<file path="src/rtl/branch_pkg.sv">
// Shared definitions for the branch predictor slice:
// funct3 encodings, 2-bit counter states, init FSM states.
package branch_pkg;

    localparam logic [2:0] F3_BEQ  = 3'b000;
    localparam logic [2:0] F3_BNE  = 3'b001;
    localparam logic [2:0] F3_BLT  = 3'b100;
    localparam logic [2:0] F3_BGE  = 3'b101;
    localparam logic [2:0] F3_BLTU = 3'b110;
    localparam logic [2:0] F3_BGEU = 3'b111;

    localparam logic [1:0] SNT = 2'b00;
    localparam logic [1:0] WNT = 2'b01;
    localparam logic [1:0] WT  = 2'b10;
    localparam logic [1:0] ST  = 2'b11;

    typedef enum logic {
        S_INIT = 1'b0,
        S_RUN  = 1'b1
    } bht_state_t;

    // Saturating 2-bit counter step toward the resolved outcome.
    function automatic logic [1:0] cnt_next(input logic [1:0] c,
                                            input logic taken);
        logic [1:0] r;
        if (taken) r = (c == ST) ? ST : c + 2'd1;
        else       r = (c == SNT) ? SNT : c - 2'd1;
        return r;
    endfunction

endpackage

</file>
<file path="src/rtl/branch_cond_eval.sv">
// Conditional-branch decode: funct3 plus ALU flags
// give the taken outcome and an illegal-encoding flag.
module branch_cond_eval
    import branch_pkg::*;
(
    input  logic [2:0] funct3,
    input  logic       zero,
    input  logic       u_slt,
    input  logic       s_slt,
    output logic       taken,
    output logic       illegal
);

    // Map each funct3 encoding onto the matching flag.
    always_comb begin
        taken   = 1'b0;
        illegal = 1'b0;
        unique case (funct3)
            F3_BEQ:  taken = zero;
            F3_BNE:  taken = ~zero;
            F3_BLT:  taken = s_slt;
            F3_BGE:  taken = ~s_slt;
            F3_BLTU: taken = u_slt;
            F3_BGEU: taken = ~u_slt;
            default: illegal = 1'b1;
        endcase
    end

endmodule

</file>
<file path="src/rtl/branch_predict_unit.sv">
// PC-source block: EX branch resolution, 2-bit BHT
// prediction, registered mispredict redirect, perf counters.
module branch_predict_unit
    import branch_pkg::*;
#(
    parameter int XLEN  = 32,
    parameter int IDX_W = 6,
    parameter int CNT_W = 32
) (
    input  logic            clk,
    input  logic            rst,
    input  logic [XLEN-1:0] if_pc,
    output logic            if_pred_taken,
    output logic            init_done,
    input  logic            ex_valid,
    input  logic            ex_branch,
    input  logic            ex_jump,
    input  logic [2:0]      ex_funct3,
    input  logic            ex_zero,
    input  logic            ex_u_slt,
    input  logic            ex_s_slt,
    input  logic [XLEN-1:0] ex_pc,
    input  logic [XLEN-1:0] ex_target,
    input  logic            ex_pred_taken,
    output logic            ex_taken,
    output logic            ex_illegal,
    output logic            redirect_valid,
    output logic [XLEN-1:0] redirect_pc,
    output logic [CNT_W-1:0] branch_cnt,
    output logic [CNT_W-1:0] mispred_cnt
);

    localparam int DEPTH = 2 ** IDX_W;

    bht_state_t       state_q, state_d;
    logic [IDX_W-1:0] init_idx_q, init_idx_d;
    logic [1:0]       bht [DEPTH];

    logic [IDX_W-1:0] if_idx, ex_idx;
    logic             cond_taken, cond_illegal;
    logic             is_run, update, mispredict;
    logic [1:0]       cur_cnt;

    logic unused_pc_bits;
    assign unused_pc_bits = ^{if_pc[XLEN-1:IDX_W+2], if_pc[1:0],
                              ex_pc[XLEN-1:IDX_W+2], ex_pc[1:0]};

    assign if_idx = if_pc[IDX_W+1:2];
    assign ex_idx = ex_pc[IDX_W+1:2];

    branch_cond_eval u_cond (
        .funct3  (ex_funct3),
        .zero    (ex_zero),
        .u_slt   (ex_u_slt),
        .s_slt   (ex_s_slt),
        .taken   (cond_taken),
        .illegal (cond_illegal)
    );

    // Resolve: jump wins over branch; nothing resolves without ex_valid.
    always_comb begin
        ex_taken   = 1'b0;
        ex_illegal = 1'b0;
        if (ex_valid) begin
            if (ex_jump) begin
                ex_taken = 1'b1;
            end else if (ex_branch) begin
                ex_taken   = cond_taken;
                ex_illegal = cond_illegal;
            end
        end
    end

    assign is_run     = (state_q == S_RUN);
    assign update     = is_run & ex_valid & ex_branch & ~ex_illegal;
    assign mispredict = ex_valid & (ex_branch | ex_jump) & ~ex_illegal &
                        (ex_taken != ex_pred_taken);
    assign cur_cnt    = bht[ex_idx];

    assign init_done     = is_run;
    assign if_pred_taken = is_run & bht[if_idx][1];

    // Init FSM next state: sweep every entry once, then run.
    always_comb begin
        state_d    = state_q;
        init_idx_d = init_idx_q;
        unique case (state_q)
            S_INIT: begin
                init_idx_d = init_idx_q + 1'b1;
                if (init_idx_q == IDX_W'(DEPTH - 1)) state_d = S_RUN;
            end
            S_RUN: begin
                init_idx_d = '0;
            end
            default: begin
                state_d    = S_INIT;
                init_idx_d = '0;
            end
        endcase
    end

    // FSM state register.
    always_ff @(posedge clk) begin
        if (rst) begin
            state_q    <= S_INIT;
            init_idx_q <= '0;
        end else begin
            state_q    <= state_d;
            init_idx_q <= init_idx_d;
        end
    end

    // BHT write port: init fill, or counter update at resolve.
    always_ff @(posedge clk) begin
        if (!rst) begin
            if (state_q == S_INIT) bht[init_idx_q] <= WNT;
            else if (update)       bht[ex_idx] <= cnt_next(cur_cnt, ex_taken);
        end
    end

    // Redirect register: one-cycle pulse, PC held between pulses.
    always_ff @(posedge clk) begin
        if (rst) begin
            redirect_valid <= 1'b0;
            redirect_pc    <= '0;
        end else begin
            redirect_valid <= mispredict;
            if (mispredict)
                redirect_pc <= ex_taken ? ex_target : ex_pc + XLEN'(4);
        end
    end

    // Performance counters, frozen during init.
    always_ff @(posedge clk) begin
        if (rst) begin
            branch_cnt  <= '0;
            mispred_cnt <= '0;
        end else if (is_run) begin
            if (update)     branch_cnt  <= branch_cnt + 1'b1;
            if (mispredict) mispred_cnt <= mispred_cnt + 1'b1;
        end
    end

endmodule

</file>
<file path="config.mk">
export PLATFORM = ihp-sg13g2
export DESIGN_NAME = branch_predict_unit
export DESIGN_NICKNAME = d
export VERILOG_FILES = /design/src/rtl/branch_pkg.sv /design/src/rtl/branch_cond_eval.sv /design/src/rtl/branch_predict_unit.sv
export SDC_FILE = /design/constraint.sdc
export NUM_CORES = 1
export LEC_CHECK = 0
export BUFFER_PORTS_ARGS = -buffer_cell sg13g2_buf_4
export CAP_MARGIN = 40
export CORE_MARGIN = 20
export CORE_UTILIZATION = 55
export DETAILED_ROUTE_END_ITERATION = 7
export HOLD_SLACK_MARGIN = 0.15
export PLACE_DENSITY = 0.78
export SYNTH_ARGS = -nofsm -noshare
export SYNTH_HDL_FRONTEND = slang
export SYNTH_HIERARCHICAL = 1
export SYNTH_SLANG_ARGS = --single-unit
</file>
<file path="constraint.sdc">
create_clock -name clk -period 1.8 [get_ports clk]
set_input_delay 0.09 -clock clk [delete_from_list [all_inputs] [get_ports clk]]
set_output_delay 0.09 -clock clk [all_outputs]
set_load 0.05 [all_outputs]
</file>
* After elaboration in Yosys (flattened, before gate mapping)
Memory sizes are Yosys's and may differ from the RTL's.
Cells that the tools add are included.
** Storage, ports and cells
- Register bits :: 104
- RAM bits :: 128
- Input bits :: 108
- Output and inout bits :: 101
- Word-level logic and storage cells :: 68
- Memories :: 1
** Memory list
- bht :: words 64, bits a word 2, read ports 2, clocked after memory_dff 0, write ports 1, line branch_predict_unit.sv:37 : logic [1:0] bht [DEPTH];
** Operators by class
- Add/sub/neg operators :: 6
- Eq/ne operators :: 8
- Muxes and demuxes :: 28
- Bitwise logic cells :: 13
- Reduce and logical (&&, ||, !) cells :: 6
** Operators with widths (number)
- 32-bit by 1-bit adder with 32-bit output (second input constant) :: 2
- 32-bit by 3-bit adder with 32-bit output (second input constant) :: 1
- 32-bit two-way mux :: 1
- 1-bit two-way mux :: 17
- 2-bit two-way mux :: 7
- 3-bit equality test (second input constant) :: 4
- 6-bit one-hot mux with 2 select lines :: 1
- 1-bit bitwise AND :: 7
- 6-bit by 1-bit adder with 6-bit output (second input constant) :: 1
- 6-bit equality test (second input constant) :: 1
- 6-bit two-way mux :: 1
- 1-bit one-hot mux with 6 select lines :: 1
- 6-bit OR reduction :: 1
- 1-bit inverter :: 5
- 2-bit AND reduction :: 2
- 3-bit by 1-bit equality test with 1-bit output (second input constant) :: 1
- 3-bit logical NOT :: 1
- 2-bit by 1-bit adder with 2-bit output (second input constant) :: 1
- 2-bit equality test (second input constant) :: 1
- 2-bit logical NOT :: 1
- 2-bit OR reduction :: 1
- 2-bit by 1-bit subtractor with 2-bit output (second input constant) :: 1
- 1-bit != test :: 1
- 1-bit bitwise OR :: 1

* Depth between registers and ports, before layout
- Depth in word-level cells :: 14
- Gate-level depth with buffers :: 13
- Mapped depth without buffers :: 11

* Modules after synthesis
Netlist, hierarchy kept.
** By module, submodules not included
- branch_predict_unit :: instances 1, cells an instance 1227, area an instance 23278.4 µm², sequential area each 11365.4 µm²
- branch_cond_eval :: instances 1, cells an instance 6, area an instance 74.4 µm², sequential area each 0.0 µm²

* Worst setup path after synthesis
OpenSTA, ideal clock, no wires.
- Kind :: register to register
- Start :: register state_q, in the netlist init_done
- End :: register branch_cnt[31]
- Library setup time :: 0.122 ns
- Arrival :: 1.660 ns
- Required time :: 1.678 ns
- Slack :: 0.018 ns
- Cell stages (with the launch flop) :: 11
- Path buffers :: 2
- Period minus slack after synthesis :: 1.782 ns
- Cells stage by stage :: dfrbpq_1 -> nand3_1 -> nor4_2 -> nand4_1 -> buf_2 -> nor3_1 -> and2_1 -> buf_1 -> nand4_1 -> xor2_1 -> nor2_1
** On the way
- Longest elaborated chain between the ends :: 4
** Ends and longest elaborated chain
- from (decl) :: line branch_predict_unit.sv:35 : bht_state_t state_q, state_d;
- from (signal assigned) :: line branch_predict_unit.sv:108 : state_q <= state_d;
- 1-bit bitwise AND (3 in a row) :: line branch_predict_unit.sv:75 : assign update = is_run & ex_valid & ex_branch & ~ex_illegal;
- 2-bit AND reduction (no line) *
- to (signal assigned) :: line branch_predict_unit.sv:139 : if (update) branch_cnt <= branch_cnt + 1'b1;
- to (decl) :: line branch_predict_unit.sv:29 : output logic [CNT_W-1:0] branch_cnt,
Every way passes the cells marked *; elsewhere a longest branch is shown, timed or not.
A chain may end at the register's enable or synchronous reset.

* Worst setup path after layout
- Start :: input ex_funct3[2]
- End :: register redirect_pc[0]
** On the way
- Elaborated cells between the ends (all ways) :: 20
- Classes of those cells :: 6 x eq/ne; 9 x mux; 3 x bitwise; 2 x reduce/logical
** RTL lines
- from (decl) :: line branch_predict_unit.sv:18 : input logic [2:0] ex_funct3,
- 3-bit equality test (tied with other cells) :: line branch_cond_eval.sv:18 : unique case (funct3)
- 1-bit one-hot mux with 6 select lines * :: line branch_cond_eval.sv:18
- named net cond_taken :: line branch_predict_unit.sv:40 : logic cond_taken, cond_illegal;
- 1-bit two-way mux * :: line branch_predict_unit.sv:67 : end else if (ex_branch) begin
- 1-bit two-way mux * :: line branch_predict_unit.sv:65 : if (ex_jump) begin
- 1-bit two-way mux * :: line branch_predict_unit.sv:64 : if (ex_valid) begin
- 1-bit != test :: line branch_predict_unit.sv:77 : (ex_taken != ex_pred_taken);
- 1-bit bitwise AND :: line branch_predict_unit.sv:76 : assign mispredict = ex_valid & (ex_branch | ex_jump) & ~ex_illegal &
- to (signal assigned) :: line branch_predict_unit.sv:129 : redirect_pc <= ex_taken ? ex_target : ex_pc + XLEN'(4);
- to (decl) :: line branch_predict_unit.sv:28 : output logic [XLEN-1:0] redirect_pc,
The timed path passes the listed nets; every way through them passes the cells marked *.

==> reports/metrics.yaml <==
grt_pass1_vias: 10778
timing.final.crit_share: 1.01
crit_chain: "buf_4 -> mux2_1 -> xnor2_1 -> o21ai_1 -> nor2_1 -> mux2_1 -> a22oi_1 -> buf_1 -> nand2b_1 -> buf_4 -> buf_2 -> a21oi_1 -> dlygate4sd3_1 -> a21oi_1 -> nor2_1"
finish.utilization: 0.761
worstRegToRegCells: 11
cp_max_fo: 8
track_usage: 0.113
cts_buffer_depth: 3
reg2reg_slack_ps: 30
slew_headroom: 0.840
design.core.area_um2: 41200
path_class: "input port to flop"
yosysUniqueCellTypes: 36
ioPinCount: 209
dp_hpwl_um: 39300
ys_seq_elements: 232
maxSlewViolCount: 0
fin_total_pwr_uw: 12600
cp-startpoint: "ex_funct3[2]"
vias: 10765
num-nets-final: 1929
end_kind: "flop"
ys_seq_area_frac: 0.487
drt-pass1-iter-count: 4
critical_path_arrival_ps: 1990
die_w_um: 246
cts_tree: "done"
fillers: 1613
seq_area_um2: 11400
setup_viol: 1
worst_pin_slew_ps: 402
synthTopCellsByCount: "dfrbpq_1 (232), nor2_1 (159), mux2_1 (149)"
die_h_um: 246
drc: 0
synthTopCellsByArea: "dfrbpq_1 (49%), mux2_1 (12%), mux4_1 (6.9%), nor2_1 (4.9%), nand2_1 (3.5%)"
io_buffers: 182
drt-total-wl_um: 53000
wl_per_cell_um: 29.1
rr_endpoint: "bht[9][1]$_DFFE_PP_"
area_growth_pct: 34.0
cts_buffers: 38
drive_gt1_frac: 0.186
taps: 0
crit_path_max_incr_delay_ps: 380
synth_top_cell_area_share: 0.487
root_buffer: "buf_8"
ant_nets: 0
grt_pass1_wl_um: 79300
clock_sinks: 232
hold_viol_final: 0
violations: "setup timing"
syn-instance-count: 1233
rows: 53
die_area_um2: 60500
hold_class: "input port to flop"
grt_start_max_net_pins: 9
cp_slowest_cell: "dlygate4sd3_1"
drv_fanout: 0
antenna_found_initial: 0
leakage_uw: 0.877
min-delay-start: "ex_pc[29]"
cts-htree-levels: 3
yosysWarnings: 4
grt-ovfl-total: 0
fmax_ghz: 0.549
place_congestion: 0.599
fin_crit_ps: 1820
netlist_area_um2: 23400
p_per_area_nw_per_um2: 403
pre_cts_ws_ps: -161
r2r_start: "bht[45][0]$_DFFE_PP_"
crit_end: "redirect_pc[0]$_SDFFE_PP0P_"
skew_ps: 10.2
start_util: 0.567
clkLatencyLatePin_ps: 290
synth_most_common_cell: "dfrbpq_1"
multi_input_area_um2: 10900
vias_per_cell: 5.91
cp-start-kind: "input port"
syn_area_per_cell_um2: 18.9
synth_top_area_cell: "dfrbpq_1"
setup_ws_ps: -22.0
drt-initial-drc-count: 736
clkTransAtPathRegs_ps: 30
drv_cap: 0
required_ps: 1970
ir_worst_vdd_uv: 10700
outcome: "complete, but fails checks"
synthFlopType: "dfrbpq_1"
diodes: 0
==> repair_timing <==
action / in CTS / in global routing
hold buffers: 56 / 1
setup buffers: 0 / 15
pin swaps: 0 / 22
resized for setup: 0 / 51
hold endpoints to repair: 47 / 1
setup endpoints to repair: 8 / 164
==> placed cells by master (no fill, tap or decap), types with 7 or more instances in the layout <==
cell type,synthesis,routed
a21oi_1,57,54
and4_1,9,9
nor4_1,10,8
mux2_1,149,149
and3_1,7,7
buf_1,61,96
dfrbpq_2,0,14
tiehi,1,232
buf_4,11,196
mux4_1,42,42
nand3_1,33,33
o21ai_1,33,33
nor3_1,32,29
nand2_1,112,112
dlygate4sd3_1,0,56
nand2b_1,22,20
xnor2_1,48,48
or2_1,10,10
xor2_1,49,49
and2_1,16,15
buf_8,8,38
buf_16,2,33
buf_2,14,35
inv_1,34,33
nor2_1,159,156
nor2b_1,24,23
a22oi_1,8,8
dfrbpq_1,232,218
nand4_1,29,29
==> state kept, by name (all words and copies together) (netlist names) <==
| signal | flops |
|---|---|
| init_done | 1 |
| mispred_cnt | 32 |
| redirect_valid | 1 |
| branch_cnt | 32 |
| bht | 128 |
| init_idx_q | 6 |
| redirect_pc | 32 |
==> where the power goes <==
part           internal, uW  switching (uW)
Clock                  2940            1540
Sequential             7100            40.3
Combinational           499             482
==> logic make-up (layout without fill, tap and decap cells) <==
| family | after synthesis | count (layout) | share of synthesized area |
|---|---|---|---|
| compound gates | 106 | 106 | 0.0436 |
| xor+xnor | 97 | 97 | 0.0603 |
| buf+inv | 130 | 488 | 0.0511 |
| flops | 232 | 232 | 0.487 |
| mux | 191 | 191 | 0.184 |
| other cells | 1 | 232 | 0.000311 |
| simple gates | 476 | 476 | 0.174 |
==> metal layers <==
metal	vias to the layer above	share of wire	track usage	routed length (um)
Metal5	-	0.000019	0	1
Metal2	4932	0.53	0.290	28200
Metal1	5425	-	-	-
Metal4	2	0.052	0.00430	2760
Metal3	406	0.41	0.170	22000
==> critical path: cells and delay by family <==
family | cells | cell delay (ps)
buffers and inverters | 5 | 860
multiplexers | 2 | 280
XOR/XNOR | 1 | 100
AO/OA/AOI/OAI | 4 | 440
AND/OR/NAND/NOR | 3 | 230
==> worst min path at each step <==
stage                                    to  cells after the start
2_1_floorplan   redirect_pc[0]$_SDFFE_PP0P_                      4
3_3_place_gp    mispred_cnt[4]$_SDFFE_PP0P_                      2
3_5_place_dp    mispred_cnt[4]$_SDFFE_PP0P_                      2
4_1_cts        redirect_pc[18]$_SDFFE_PP0P_                      5
5_1_grt        redirect_pc[18]$_SDFFE_PP0P_                      5
6_report       redirect_pc[29]$_SDFFE_PP0P_                      5
==> area by class of cell <==
class,instances,area share
Clock buffer,41,0.0532
Inverter,34,0.00597
Tie cell,232,0.0538
Multi-Input combinational cell,870,0.347
Sequential cell,232,0.364
Timing Repair Buffer,413,0.176
==> metrics by stage <==
stage	hold slack (ps)	TNS, ps	cells	area (um2)
2_1_floorplan	268	0	1464	25000
3_3_place_gp	245	-13370	1710	28400
3_5_place_dp	247	-13750	1710	28400
4_1_cts	151	-76.0	1807	31000
5_1_grt	179	-2330	1822	31300
6_report	173	-22.0	1822	31300
No activity file was read; power rests on OpenSTA's default activity.
